[src/rtl/muldiv_issue.sv]
// muldiv_issue: RV32M front end for the shared iterative multiply/divide core.
// Decodes funct3, extends operands to XLEN+1 bits, launches the core, resolves
// divide-by-zero and signed overflow locally, and stalls the pipeline until the
// selected result half is ready.
// Optional feature: define MULDIV_FUSE_CACHE_EN to reuse the previous core result
// when a new op has the same core_div and extended operands (MULH->MUL, DIV->REM).
module muldiv_issue #(
  parameter int XLEN     = 32,
  parameter int CORE_TMO = 80
) (
  input  logic            i_clk,
  input  logic            i_reset_n,
  input  logic            i_req,
  input  logic [2:0]      i_funct3,
  input  logic [XLEN-1:0] i_rs1,
  input  logic [XLEN-1:0] i_rs2,
  output logic            o_stall,
  output logic [XLEN-1:0] o_result,
  output logic            o_result_valid,
  output logic            o_core_start,
  output logic            o_core_div,
  output logic [XLEN:0]   o_core_opA,
  output logic [XLEN:0]   o_core_opB,
  output logic            o_core_stall,
  input  logic            i_core_ready,
  input  logic [XLEN:0]   i_core_hi,
  input  logic [XLEN:0]   i_core_lo
);

  localparam int WDW = $clog2(CORE_TMO) + 1;
  localparam logic [WDW-1:0] WD_LAST = WDW'(CORE_TMO - 1);
  localparam logic [XLEN-1:0] MIN_NEG = {1'b1, {(XLEN-1){1'b0}}};

  typedef enum logic [1:0] {S_IDLE, S_ISSUE, S_WAIT, S_DONE} state_t;

  state_t          r_state;
  state_t          w_next;
  logic [2:0]      r_funct3;
  logic            r_coreDiv;
  logic [XLEN:0]   r_opA;
  logic [XLEN:0]   r_opB;
  logic [XLEN-1:0] r_result;
  logic [WDW-1:0]  r_wdCnt;

  logic            w_isDiv;
  logic            w_signA;
  logic            w_signB;
  logic [XLEN:0]   w_extA;
  logic [XLEN:0]   w_extB;
  logic            w_divZero;
  logic            w_ovf;
  logic            w_special;
  logic [XLEN-1:0] w_specialResult;
  logic            w_cacheHit;
  logic [XLEN-1:0] w_cacheResult;
  logic            w_loadOps;
  logic            w_loadResult;
  logic [XLEN-1:0] w_resultNext;
  logic            w_wdClear;
  logic            w_unusedBits;

  // MUL takes the low word; other multiplies the high word; DIV* quotient, REM* remainder
  function automatic logic [XLEN-1:0] selectHalf(input logic [2:0] f3,
                                                 input logic [XLEN-1:0] hi,
                                                 input logic [XLEN-1:0] lo);
    if (f3 == 3'd0)   return lo;
    else if (!f3[2])  return hi;
    else if (f3[1])   return hi;
    else              return lo;
  endfunction

  // Operand decode: signed rs1 for MUL/MULH/MULHSU/DIV/REM, signed rs2 for MUL/MULH/DIV/REM
  always_comb begin
    w_isDiv   = i_funct3[2];
    w_signA   = i_funct3[2] ? ~i_funct3[0] : (i_funct3 != 3'd3);
    w_signB   = i_funct3[2] ? ~i_funct3[0] : ~i_funct3[1];
    w_extA    = {w_signA & i_rs1[XLEN-1], i_rs1};
    w_extB    = {w_signB & i_rs2[XLEN-1], i_rs2};
    w_divZero = w_isDiv & (i_rs2 == '0);
    w_ovf     = w_isDiv & ~i_funct3[0] & (i_rs1 == MIN_NEG) & (i_rs2 == '1);
    w_special = w_divZero | w_ovf;
    if (i_funct3[1]) w_specialResult = w_divZero ? i_rs1 : '0;
    else             w_specialResult = w_divZero ? '1 : MIN_NEG;
  end

  // The top bit of each core half only carries sign for the core's own use
  assign w_unusedBits = ^{i_core_hi[XLEN], i_core_lo[XLEN]};

`ifdef MULDIV_FUSE_CACHE_EN
  logic            r_cacheValid;
  logic            r_cacheDiv;
  logic [XLEN:0]   r_cacheA;
  logic [XLEN:0]   r_cacheB;
  logic [XLEN-1:0] r_cacheHi;
  logic [XLEN-1:0] r_cacheLo;

  assign w_cacheHit = r_cacheValid & ~w_special & (r_cacheDiv == w_isDiv) &
                      (r_cacheA == w_extA) & (r_cacheB == w_extB);
  assign w_cacheResult = selectHalf(i_funct3, r_cacheHi, r_cacheLo);

  // Remember the last core result; drop it on reset, watchdog expiry or a special-case op
  always_ff @(posedge i_clk) begin
    if (!i_reset_n) begin
      r_cacheValid <= 1'b0;
      r_cacheDiv   <= 1'b0;
      r_cacheA     <= '0;
      r_cacheB     <= '0;
      r_cacheHi    <= '0;
      r_cacheLo    <= '0;
    end else if (r_state == S_WAIT && i_core_ready) begin
      r_cacheValid <= 1'b1;
      r_cacheDiv   <= r_coreDiv;
      r_cacheA     <= r_opA;
      r_cacheB     <= r_opB;
      r_cacheHi    <= i_core_hi[XLEN-1:0];
      r_cacheLo    <= i_core_lo[XLEN-1:0];
    end else if ((r_state == S_WAIT && r_wdCnt == WD_LAST) ||
                 (r_state == S_IDLE && i_req && w_special)) begin
      r_cacheValid <= 1'b0;
    end
  end
`else
  assign w_cacheHit    = 1'b0;
  assign w_cacheResult = '0;
`endif

  // Next-state and load controls for the issue FSM
  always_comb begin
    w_next       = r_state;
    w_loadOps    = 1'b0;
    w_loadResult = 1'b0;
    w_resultNext = '0;
    w_wdClear    = 1'b0;
    case (r_state)
      S_IDLE: begin
        if (i_req) begin
          w_loadOps = 1'b1;
          if (w_special) begin
            w_next       = S_DONE;
            w_loadResult = 1'b1;
            w_resultNext = w_specialResult;
          end else if (w_cacheHit) begin
            w_next       = S_DONE;
            w_loadResult = 1'b1;
            w_resultNext = w_cacheResult;
          end else begin
            w_next = S_ISSUE;
          end
        end
      end
      S_ISSUE: begin
        w_next    = S_WAIT;
        w_wdClear = 1'b1;
      end
      S_WAIT: begin
        if (i_core_ready) begin
          w_next       = S_DONE;
          w_loadResult = 1'b1;
          w_resultNext = selectHalf(r_funct3, i_core_hi[XLEN-1:0], i_core_lo[XLEN-1:0]);
        end else if (r_wdCnt == WD_LAST) begin
          w_next       = S_DONE;
          w_loadResult = 1'b1;
          w_resultNext = '0;
        end
      end
      S_DONE:  w_next = S_IDLE;
      default: w_next = S_IDLE;
    endcase
  end

  // State register; reset aborts any op in flight
  always_ff @(posedge i_clk) begin
    if (!i_reset_n) r_state <= S_IDLE;
    else            r_state <= w_next;
  end

  // Latched operands, result register and watchdog counter
  always_ff @(posedge i_clk) begin
    if (!i_reset_n) begin
      r_funct3  <= '0;
      r_coreDiv <= 1'b0;
      r_opA     <= '0;
      r_opB     <= '0;
      r_result  <= '0;
      r_wdCnt   <= '0;
    end else begin
      if (w_loadOps) begin
        r_funct3  <= i_funct3;
        r_coreDiv <= w_isDiv;
        r_opA     <= w_extA;
        r_opB     <= w_extB;
      end
      if (w_loadResult) r_result <= w_resultNext;
      if (w_wdClear)              r_wdCnt <= '0;
      else if (r_state == S_WAIT) r_wdCnt <= r_wdCnt + WDW'(1);
    end
  end

  assign o_result_valid = (r_state == S_DONE);
  assign o_stall        = i_req & ~o_result_valid;
  assign o_core_start   = (r_state == S_ISSUE);
  assign o_core_stall   = (r_state == S_WAIT) & ~i_core_ready;
  assign o_core_div     = r_coreDiv;
  assign o_core_opA     = r_opA;
  assign o_core_opB     = r_opB;
  assign o_result       = r_result;

endmodule
[config.mk]
export PLATFORM = asap7
export DESIGN_NAME = muldiv_issue
export DESIGN_NICKNAME = d
export VERILOG_FILES = /design/src/rtl/muldiv_issue.sv
export SDC_FILE = /design/constraint.sdc
export NUM_CORES = 1
export LEC_CHECK = 0
export ABC_AREA = 1
export BUFFER_PORTS_ARGS = -buffer_cell BUFx2_ASAP7_75t_R
export CAP_MARGIN = 20
export CORE_ASPECT_RATIO = 0.7
export CORE_MARGIN = 1.2
export CORE_UTILIZATION = 40
export CORNER = BC
export DETAILED_ROUTE_END_ITERATION = 7
export PLACE_DENSITY = 0.68
export SETUP_SLACK_MARGIN = 40.0
export SLEW_MARGIN = 20
export SYNTH_ARGS = -nofsm -noshare
export SYNTH_HDL_FRONTEND = slang
export SYNTH_SLANG_ARGS = --single-unit
[constraint.sdc]
# times in ps, capacitances in fF
create_clock -name i_clk -period 174 [get_ports i_clk]
set_input_delay 26.1 -clock i_clk [delete_from_list [all_inputs] [get_ports i_clk]]
set_output_delay 26.1 -clock i_clk [all_outputs]
set_load 3 [all_outputs]
# [Word-level counts from Yosys, hierarchy flattened]
# Cells that the tools add are included.
# Widths: inputs -> output; s select.
[word_totals] input_bits=137 out_inout_bits=103 elab_cells=61 regBits=112
[classes] mux=25 bitwise=14 eq_ne=9 n_addsub=1 reduce_logical=5
[op_table] operator="$mux 32" n=8
[op_table] operator="$eq 32x32->1 const B" n=2
[op_table] operator="$pmux 32 s2" n=1
[op_table] operator="$logic_not 32->1" n=1
[op_table] operator="$mux 31" n=1
[op_table] operator="$mux 1" n=9
[op_table] operator="$add 8x1->8 const B" n=1
[op_table] operator="$and 1x1->1" n=8
[op_table] operator="$eq 8x7->1 const B" n=1
[op_table] operator="$mux 2" n=4
[op_table] operator="$pmux 2 s4" n=1
[op_table] operator="$not 1->1" n=5
[op_table] operator="$eq 2x2->1 const B" n=2
[op_table] operator="$logic_not 3->1" n=1
[op_table] operator="$ne 3x2->1 const B" n=1
[op_table] operator="$ne 3x3->1 const B" n=1
[op_table] operator="$eq 2x1->1 const B" n=1
[op_table] operator="$logic_not 2->1" n=1
[op_table] operator="$ne 2x2->1 const B" n=1
[op_table] operator="$pmux 1 s2" n=1
[op_table] operator="$reduce_and 2->1" n=1
[op_table] operator="$reduce_or 2->1" n=1
[op_table] operator="$or 1x1->1" n=1

# [Depth between registers and ports, before layout]
# Gate-level depths: netlist of run 1.
[logic_depth] depth_word=8 depth_mapped=11 ltp_nobuf=10

# [Worst setup path before layout of run 1]
# Ideal clock, no wire load.
[synth_path] path_kind="register -> register" start="register r_state[0]" end="register r_wdCnt[7]" required_ps=158.9 arrival_ps=182.1 path_buffers=1 path_stages_with_launch=11 slack_ps=-23.2 synth_period_minus_slack_ps=197.2 setup_time_ps=15.1 path_cell_list="DFFHQNx1 > BUFx4f > INVx2 > NOR2x1 > AND3x1 > AND2x2 > NAND2x1 > NOR2x1 > INVx1 > OA21x2 > OA21x2"
[synth_via] elab_chain_len=3 word_cells_on_any_way=4 classes_between="2 x eq/ne; 1 x mux; 1 x reduce/logical"
[synth_rtl] element="start, declared" line="36" rtl="state_t r_state;"
[synth_rtl] element="start signal, assigned" line="174" rtl="else r_state <= w_next;"
[synth_rtl] element="$eq 2x1->1" line="134" rtl="case (r_state)"
[synth_rtl] element="$mux 1" line="134"
[synth_rtl] element="$reduce_or 2->1 (no source line)"
[synth_rtl] element="end signal, assigned" line="195" rtl="else if (r_state == S_WAIT) r_wdCnt <= r_wdCnt + WDW'(1);"
[synth_rtl] element="end, declared" line="43" rtl="logic [WDW-1:0] r_wdCnt;"
# Several ways; a longest one is shown, not always the timed one.
# A chain may end at the register's enable or synchronous reset.

# [Worst setup path in the final report of run 1]
[layout_path] start="register r_state[1]" end="register r_opB[8], in the netlist o_core_opB[8]"
[layout_via] elab_chain_len=2
[layout_rtl] element="$logic_not 2->1" line="134"
[layout_rtl] element="$mux 1" line="134"
[layout_rtl] element="end signal, assigned" line="191" rtl="r_opB <= w_extB;"
[layout_rtl] element="end, declared" line="41" rtl="logic [XLEN:0] r_opB;"
# No other way between the ends.

==> results of run 1 <==
logic make-up after synthesis:
family,after synthesis,share of synthesized area
AO/OA/AOI/OAI,286,0.3179
buffers and inverters,207,0.1117
AND/OR/NAND/NOR,234,0.2308
flip-flops,111,0.3396
layout make-up:
cell class	instances	area, sq um	area share
clock buffers	11	1.152	0.007786
clock inverters	5	0.4957	0.003351
inverters	162	7.319	0.04948
multi-input cells	520	53.19	0.3595
flip-flops and latches	111	32.40	0.2190
well taps	94	2.741	0.01853
repair buffers	571	50.64	0.3423
layout by cell type, fill, tap and decap left out, drive strengths merged, types with 3 or more instances in the layout:
cell / synthesis / layout
OA21: 202 / 202
AND2: 20 / 20
AO21: 8 / 8
INV: 162 / 167
NAND3: 10 / 10
NOR2: 70 / 70
AND3: 19 / 19
DFFHQN: 111 / 111
BUF: 45 / 582
OAI21: 5 / 5
AOI21: 69 / 69
AND4: 3 / 3
NAND2: 107 / 107
path summary, 6_finish.rpt:
kind | cells after the start | end | from
worst min-delay path | 5 | o_result[16] | i_rs1[16]
worst min register to register | 2 | o_core_opB[32] | o_core_opB[32]
worst max register to register | 8 | o_core_opB[8] | r_state[1]
worst max-delay path | 8 | o_core_opB[8] | r_state[1]
state kept, by name (all words and copies together), names as in the netlist:
| name | flops |
|---|---|
| o_core_opA | 33 |
| o_core_opB | 33 |
| o_result | 32 |
| r_wdCnt | 8 |
| r_funct3 | 3 |
| r_state | 2 |
per-layer routing:
layer | vias to the layer above | track usage | wire length [um]
M2 | 4891 | 0.2568 | 1198
M1 | 3713 | - | -
M6 | 0 | 0 | 0
M5 | 0 | 0.02719 | 121
M3 | 600 | 0.1888 | 1267
M7 | - | 0 | 0
M4 | 115 | 0.04719 | 393
timing repair:
action | in CTS | in global routing
hold buffers | 60 | 31
pin swaps | 13 | 31
endpoints found under the hold margin | 56 | 31
resized for setup | 141 | 44
gates cloned | 1 | 6
setup endpoints to repair | 214 | 214
setup buffers | 58 | 56
critical path, cell delays in order (launching register included):
cell and delay [ps]:
DFFHQNx2_ASAP7_75t_R 49, BUFx6f_ASAP7_75t_R 16, BUFx3_ASAP7_75t_R 12, AND3x4_ASAP7_75t_R 24, BUFx6f_ASAP7_75t_R 18, BUFx6f_ASAP7_75t_R 13, BUFx12f_ASAP7_75t_R 12, OA21x2_ASAP7_75t_R 16
OA21x2_ASAP7_75t_R 15
through the flow:
step / setup slack, ps / hold WS (ps)
finish: -15.74 / 0.9561
global route: -21.04 / -0.07416
CTS: -15.47 / 0.007827
detailed placement: -26.49 / 46.38
global placement: -23.61 / 45.93
floorplan: -12.30 / 31.67
power groups by stage:
stage	combinational (uW)	sequential, uW	clock, uW
2_1_floorplan	623	1160	0
3_3_place_gp	960	1170	0
3_5_place_dp	963	1170	0
4_1_cts	1120	1130	539
5_1_grt	1330	1130	563
6_report	1280	1130	538
==> results.ini, run 1 <==
[floorplan]
die_width_um = 20.85
i_o_pins = 240
die_area_sq_um = 319.3
fp.coreArea_sq_um = 233.0
core.rowCount = 47
die_y_um = 15.31
initial_utilization = 0.4091

[cts]
clock_sink_count = 111
clk_latency_ps = 52
htree_levels = 3
ctsRootBufferMaster = BUFx4_ASAP7_75t_R
buffers_from_clock_root_to_sink_at_most = 2
cts_made_buffers = 9
cts_tree = done
clkSlewWorstSetupHoldPaths_ps = 27

[worst_setup_path]
start_kind = flop
cp-end-kind = flop
crit_path_max_fanout = 8
r2r_slack_ps = -16
critical_path_required_ps = 219
worst-endpoint-arrival_ps = 234
crit_type = reg2reg

[power_and_ir_drop]
irDropWorstVdd_mv = 7.113
power.share.clock = 0.182
total_power_uw = 2952
combPwrFrac = 0.435
leakage_uw = 0.1062
cellInternalPower_uw = 1979
p_seq_frac = 0.383
net-switching-power_uw = 972.8
net_sw_frac = 0.3296
cellPowerDensity_nw_per_um2 = 19950

[global_route]
via_count_of_the_first_global_routing_pass = 8383
global_route_wire_length_before_repair_um = 4281
globalRoute.totalOverflow = 0
grt.total_usage = 0.1062
grt_start_max_net_pins = 46

[final_layout]
design_area_sq_um = 147.9
fin_nets = 1512
share_of_final_layout_standard_cells_stronger_than_drive_strength_1 = 0.6123
antenna_cells_inserted = 0
final_cell_count_no_fill = 1474
fin_util = 0.6349
fill_cells = 1255
syn2layout_area_growth_pct = 55.21

[status]
run_status = finished with violations
failed_checks = setup timing

[synth]
post_synth.cell_area_avg_sq_um = 0.1137
synth.ff_latch_count = 111
ys_dominant_reg_cell = DFFHQNx1_ASAP7_75t_R
most_frequently_used_cell_type_in_the_post_synthesis_netlist = OA21x2_ASAP7_75t_R
synth.area.top_cells = DFFHQNx1_ASAP7_75t_R 34%, OA21x2_ASAP7_75t_R 22%, NAND2x1_ASAP7_75t_R 9.5%
syn_nets = 975
synth_top_area_cell = DFFHQNx1_ASAP7_75t_R
postSynthCellCount = 838
synth_area_sq_um = 95.31
cell_types_with_the_highest_counts_after_synthesis = 202 x OA21x2_ASAP7_75t_R, 161 x INVx1_ASAP7_75t_R, 111 x DFFHQNx1_ASAP7_75t_R
synthArstFlopShare = 0
yosys.cell_types.count = 22
yosys_warnings = 1
synth.top_cell.area_share = 0.3396
ys_seq_area_frac = 0.3396

[route]
dr.pass1.iters = 4
initialDrtViolationCount = 75
dr_total_vias = 9319
route.antenna.remaining_nets = 0
detail_route.vias_per_cell = 6.322
drc = 0
wire_per_inst_um = 2.022
routed_wirelength_um = 2981

[timing]
final_critical_path_setup_slack_ps = -15.74
fmax_mhz = 5270
post-route-min-period_ps = 189.7
worst_clock_skew_on_the_final_layout_ps = 3.678
max_slew.worst_pin.slew_ps = 78.23
grt_setup_unrepaired = true
finalCritPeriodShare = 1.090
number_of_hold_violations_in_the_final_report = 0
setup_viol = 103
worst_slew_margin_rel = 0.7555
timing_max_transition_violations_final = 0
totalNegativeSetupSlack_ps = -874.3

[placed_design]
dp.final_hpwl_um = 2133
port_buffers = 237
gp_routability_congestion = 0.5617
placedCellCount = 1246
post_dp_cell_area_sq_um = 123.8

[flow_run]
max_cap_viol_count = 0

[worst_hold_path]
worstHoldPathType = in2reg

Note: power is estimated with default switching activity, not from simulation.
==> run 2: changes to the inputs <==
- CORE_UTILIZATION: 40 -> 49
- CTS_BUF_LIST: default -> BUFx8_ASAP7_75t_R
- MAX_ROUTING_LAYER: default -> M5
- PLACE_DENSITY: 0.68 -> 0.81
==> results.ini, run 2 (same netlist as run 1, synthesis figures left out) <==
[placed_design]
port_buffers = 237  ; unchanged
dp.final_hpwl_um = 2021  ; -5.2%
placement.setup.worst_slack_ps = -24.75  ; +1.737 ps
placedCellCount = 1236  ; -0.80%
gp_routability_congestion = 0.6032  ; +7.4%

[power_and_ir_drop]
leakage_uw = 0.1072  ; +0.86%
combPwrFrac = 0.415  ; -0.020
cellInternalPower_uw = 2053  ; +3.8%
p_seq_frac = 0.376  ; -0.007
net_sw_frac = 0.3204  ; -0.009172
net-switching-power_uw = 968.1  ; -0.49%
irDropWorstVdd_mv = 10.77  ; +51%
cellPowerDensity_nw_per_um2 = 21050  ; +5.5%
power.share.clock = 0.209  ; +0.027

[timing]
fmax_mhz = 5398  ; +2.4%
final_critical_path_setup_slack_ps = -11.27  ; +4.466 ps
post-route-min-period_ps = 185.3  ; -4.466 ps
timing_max_transition_violations_final = 0  ; unchanged
number_of_hold_violations_in_the_final_report = 0  ; unchanged
worst_clock_skew_on_the_final_layout_ps = 3.243  ; -0.4351 ps
finalCritPeriodShare = 1.065  ; -0.02567
grt_setup_unrepaired = true
setup_viol = 33  ; -68%
max_slew.worst_pin.slew_ps = 87.59  ; +9.358 ps
worst_slew_margin_rel = 0.7263  ; -0.02924

[floorplan]
i_o_pins = 240  ; unchanged
die_area_sq_um = 268.3  ; -16%
fp.coreArea_sq_um = 188.0  ; -19%
die_width_um = 19.07  ; -8.5%
core.rowCount = 42  ; -11%
initial_utilization = 0.5070  ; +0.09790
die_y_um = 14.07  ; -8.1%

[final_layout]
fill_cells = 870  ; -31%
syn2layout_area_growth_pct = 50.62
fin_nets = 1406  ; -7.0%
layout_common_cells = 257 x BUFx3_ASAP7_75t_R, 202 x OA21x2_ASAP7_75t_R, 143 x INVx1_ASAP7_75t_R
final_cell_count_no_fill = 1358  ; -7.9%
layout.cells.most_common = BUFx3_ASAP7_75t_R
antenna_cells_inserted = 0  ; unchanged
share_of_final_layout_standard_cells_stronger_than_drive_strength_1 = 0.6020  ; -0.01028

[worst_setup_path]
start_kind = flop
r2r_slack_ps = -11  ; +4 ps
crit_type = reg2reg
worst-endpoint-arrival_ps = 221  ; -13 ps
cp-end-kind = flop
critical_path_required_ps = 210  ; -9 ps
crit_path_max_fanout = 4  ; -4

[global_route]
global_route_wire_length_before_repair_um = 4286  ; +0.12%
globalRoute.totalOverflow = 0  ; unchanged
grt.total_usage = 0.1644  ; +0.05813
via_count_of_the_first_global_routing_pass = 8283  ; -1.2%
grt_start_max_net_pins = 51  ; +11%

[cts]
buffers_from_clock_root_to_sink_at_most = 2  ; unchanged
ctsRootBufferMaster = BUFx8_ASAP7_75t_R
clock_sink_count = 111  ; unchanged
cts_made_buffers = 9  ; unchanged
clkSlewWorstSetupHoldPaths_ps = 17  ; -10 ps
clk_latency_ps = 44  ; -8 ps
cts_tree = done
htree_levels = 3  ; unchanged

[route]
dr.pass1.iters = 4  ; unchanged
route.antenna.remaining_nets = 0  ; unchanged
detail_route.vias_per_cell = 6.630  ; +4.9%
drc = 0  ; unchanged
initialDrtViolationCount = 105  ; +40%
routed_wirelength_um = 2963  ; -0.60%
dr_total_vias = 9004  ; -3.4%
wire_per_inst_um = 2.182  ; +7.9%

[flow_run]
max_cap_viol_count = 0  ; unchanged

[status]
run_status = finished with violations
failed_checks = setup timing

[worst_hold_path]
worstHoldPathType = in2reg

[run 2: worst paths after layout]
path	start	depth (start not counted)	to
max reg2reg	r_state[0]	10	r_wdCnt[7]
max	r_state[0]	10	r_wdCnt[7]
min	i_funct3[0]	2	r_funct3[0]
min reg2reg	o_core_opB[31]	2	o_core_opB[31]
[run 2: layout make-up]
| class | count | area, sq um | area share |
|---|---|---|---|
| Multi-Input combinational cell | 520 | 54.46 | 0.3793 |
| Timing Repair Buffer | 465 | 44.60 | 0.3107 |
| Sequential cell | 111 | 32.40 | 0.2257 |
| Inverter | 162 | 7.450 | 0.05190 |
| Tap cell | 84 | 2.449 | 0.01706 |
| Clock buffer | 10 | 1.750 | 0.01219 |
| Clock inverter | 6 | 0.4520 | 0.003148 |
[run 2: worst max-delay path, cell delays in order, from the launching register on]
cell and delay [ps]:
DFFHQNx2_ASAP7_75t_R 46, BUFx6f_ASAP7_75t_R 18, INVx4_ASAP7_75t_R 6, NOR2x2_ASAP7_75t_R 8
AND3x4_ASAP7_75t_R 20, AND2x4_ASAP7_75t_R 15, NAND2x2_ASAP7_75t_R 8, NOR2x1_ASAP7_75t_R 9
INVx1_ASAP7_75t_R 12, OA21x2_ASAP7_75t_R 17, OA21x2_ASAP7_75t_R 14
[run 2: power groups by stage]
stage	clock network [uW]	logic, uW	registers [uW]
after detailed placement	0	946	1170
after global placement	0	942	1170
after CTS	626	1160	1130
after global routing	654	1300	1140
after floorplan	0	623	1160
final	632	1250	1140
[run 2: metrics by stage]
step	area, sq um	setup TNS [ps]	hold slack (ps)	util	power, uW
3_3_place_gp	123.3	-854.3	44.52	0.6558	2109
5_1_grt	143.6	-266.1	0.03585	0.7636	3089
3_5_place_dp	123.3	-922.2	45.47	0.6558	2115
4_1_cts	137.9	-29.85	0.7110	0.7333	2922
6_report	143.6	-103.9	1.699	0.7636	3021
2_1_floorplan	95.70	-587.2	31.67	-	1787
[run 2: what timing repair did]
action                     4_1_cts  5_1_grt
gates cloned                    17        0
pin swaps                       58       32
setup buffers                   41       43
hold buffers                     5        0
setup endpoints to repair      187      213
hold endpoints to repair         5        0
resized for setup              193       61
[run 2: routing by layer]
metal  vias up  track usage  wire [um]
M2        4711       0.3049       1126
M1        3501            -          -
M6           0            -          0
M5           0      0.03547        128
M3         664       0.2277       1310
M4         128      0.05122        398
M7           -            -          0
==> run 3: changes to the inputs <==
- ABC_CLOCK_PERIOD_IN_PS: default -> 174
- SETUP_SLACK_MARGIN: 40.0 -> 20.0
- SKIP_CTS_REPAIR_TIMING: default -> 1
==> results.ini, run 3 (same netlist as run 1, synthesis figures left out) <==
[final_layout]
design_area_sq_um = 129.5  ; -9.8%
share_of_final_layout_standard_cells_stronger_than_drive_strength_1 = 0.5521  ; -0.04994
fin_nets = 1322  ; -6.0%
layout_common_cells = 247 x BUFx2_ASAP7_75t_R, 202 x OA21x2_ASAP7_75t_R, 158 x INVx1_ASAP7_75t_R
layout.cells.most_common = BUFx2_ASAP7_75t_R
fin_util = 0.6888  ; -0.07484
antenna_cells_inserted = 0  ; unchanged
fill_cells = 1029  ; +18%
syn2layout_area_growth_pct = 35.86

[worst_setup_path]
r2r_slack_ps = -16  ; -5 ps
critical_path_required_ps = 204  ; -6 ps
start_kind = flop
crit_start = r_state[0]
rr_endpoint = o_result[24]
crit_type = reg2reg
worstSetupEndpoint = o_result[24]
r2r_start = r_state[0]
crit_path_max_fanout = 7  ; +3
timing.reg2reg.worst_path_depth = 7  ; -3
worst-endpoint-arrival_ps = 220  ; about the same
cp-end-kind = flop

[timing]
final_critical_path_setup_slack_ps = -16.03  ; -4.757 ps
grt_setup_unrepaired = true
finalCritPeriodShare = 1.092  ; +0.02734
setup_viol = 47  ; +42%
totalNegativeSetupSlack_ps = -447.7  ; -343.8 ps
post-route-min-period_ps = 190.0  ; +4.757 ps
worst_slew_margin_rel = 0.7217  ; -0.004553
worst_clock_skew_on_the_final_layout_ps = 3.236  ; -0.006930 ps
number_of_hold_violations_in_the_final_report = 0  ; unchanged
fmax_mhz = 5262  ; -2.5%
max_slew.worst_pin.slew_ps = 89.04  ; +1.457 ps
timing_max_transition_violations_final = 0  ; unchanged

[route]
initialDrtViolationCount = 87  ; -17%
dr_total_vias = 8340  ; -7.4%
dr.pass1.iters = 4  ; unchanged
route.antenna.remaining_nets = 0  ; unchanged
wire_per_inst_um = 2.012  ; -7.8%
routed_wirelength_um = 2563  ; -13%
drc = 0  ; unchanged
detail_route.vias_per_cell = 6.546  ; -1.3%

[power_and_ir_drop]
cellPowerDensity_nw_per_um2 = 21200  ; +0.74%
irDropWorstVdd_mv = 12.41  ; +15%
leakage_uw = 0.08920  ; -17%

[placed_design]
placement.setup.worst_slack_ps = -27.69  ; -2.937 ps
dp.final_hpwl_um = 2024  ; +0.14%
gp_routability_congestion = 0.5897  ; -2.2%
port_buffers = 237  ; unchanged
post_dp_cell_area_sq_um = 122.7  ; -0.47%

[floorplan]
die_width_um = 19.07  ; unchanged
i_o_pins = 240  ; unchanged
die_y_um = 14.07  ; unchanged
die_area_sq_um = 268.3  ; unchanged
fp.coreArea_sq_um = 188.0  ; unchanged
initial_utilization = 0.5070  ; unchanged
core.rowCount = 42  ; unchanged

[cts]
cts_tree = done
buffers_from_clock_root_to_sink_at_most = 2  ; unchanged
htree_levels = 3  ; unchanged
clock_sink_count = 111  ; unchanged
clk_latency_ps = 44  ; about the same
ctsRootBufferMaster = BUFx8_ASAP7_75t_R
clkSlewWorstSetupHoldPaths_ps = 17  ; about the same
cts_made_buffers = 9  ; unchanged

[global_route]
grt.total_usage = 0.1468  ; -0.01755
grt_start_max_net_pins = 39  ; -24%
globalRoute.totalOverflow = 0  ; unchanged
global_route_wire_length_before_repair_um = 3838  ; -10%
via_count_of_the_first_global_routing_pass = 7633  ; -7.8%

[status]
failed_checks = setup timing
run_status = finished with violations

[worst_hold_path]
worstHoldPathType = in2reg

[flow_run]
max_cap_viol_count = 0  ; unchanged

-- run 3: worst min path at each step --
| stage | from | end | slack, ps | depth (start not counted) |
|---|---|---|---|---|
| 4_1_cts | i_rs2[29] | o_core_opB[29] | -3 | 2 |
| 3_3_place_gp | o_core_opB[31] | o_core_opB[31] | 46 | 2 |
| 5_1_grt | i_rs2[5] | o_core_opB[5] | 0.7 | 2 |
| 3_5_place_dp | o_core_opB[31] | o_core_opB[31] | 46 | 2 |
| 6_report | i_rs2[5] | o_core_opB[5] | 4 | 2 |
| 2_1_floorplan | i_rs1[0] | o_core_opA[0] | 32 | 1 |
-- run 3: critical path: stages, from the launching register on --
cell	delay, ps
DFFHQNx2_ASAP7_75t_R	50
BUFx3_ASAP7_75t_R	17
AND3x2_ASAP7_75t_R	32
INVx3_ASAP7_75t_R	14
NOR2x2_ASAP7_75t_R	16
BUFx3_ASAP7_75t_R	24
AOI21x1_ASAP7_75t_R	11
AOI21x1_ASAP7_75t_R	9
-- run 3: metal layers --
metal  wire length, um  global-route usage  vias up
M3                1056              0.1928      564
M4                 330             0.04847      127
M6                   0                   -        0
M5                 125             0.03608        0
M1                   -                   -     3333
M2                1051              0.2784     4316
M7                   0                   -        -
-- run 3: metrics by stage --
stage,hold slack [ps],power [uW],instances
floorplan,31.67,1787,838
global placement,45.82,2098,1230
detailed placement,45.93,2105,1230
CTS,-2.509,2698,1246
global route,0.7487,2820,1274
finish,3.502,2745,1274
-- run 3: where the power goes --
part / total, uW / switching [uW] / internal [uW]
registers: 1130 / 30.5 / 1100
clock network: 616 / 358 / 258
logic: 996 / 513 / 482
-- run 3: area by class of cell --
class / instances / area (sq um) / area share
inverter: 162 / 7.188 / 0.05551
clock inverter: 7 / 0.7727 / 0.005968
sequential: 111 / 32.40 / 0.2502
multi-input combinational: 520 / 53.61 / 0.4140
tap: 84 / 2.449 / 0.01892
timing repair buffer: 381 / 31.49 / 0.2432
clock buffer: 9 / 1.575 / 0.01216
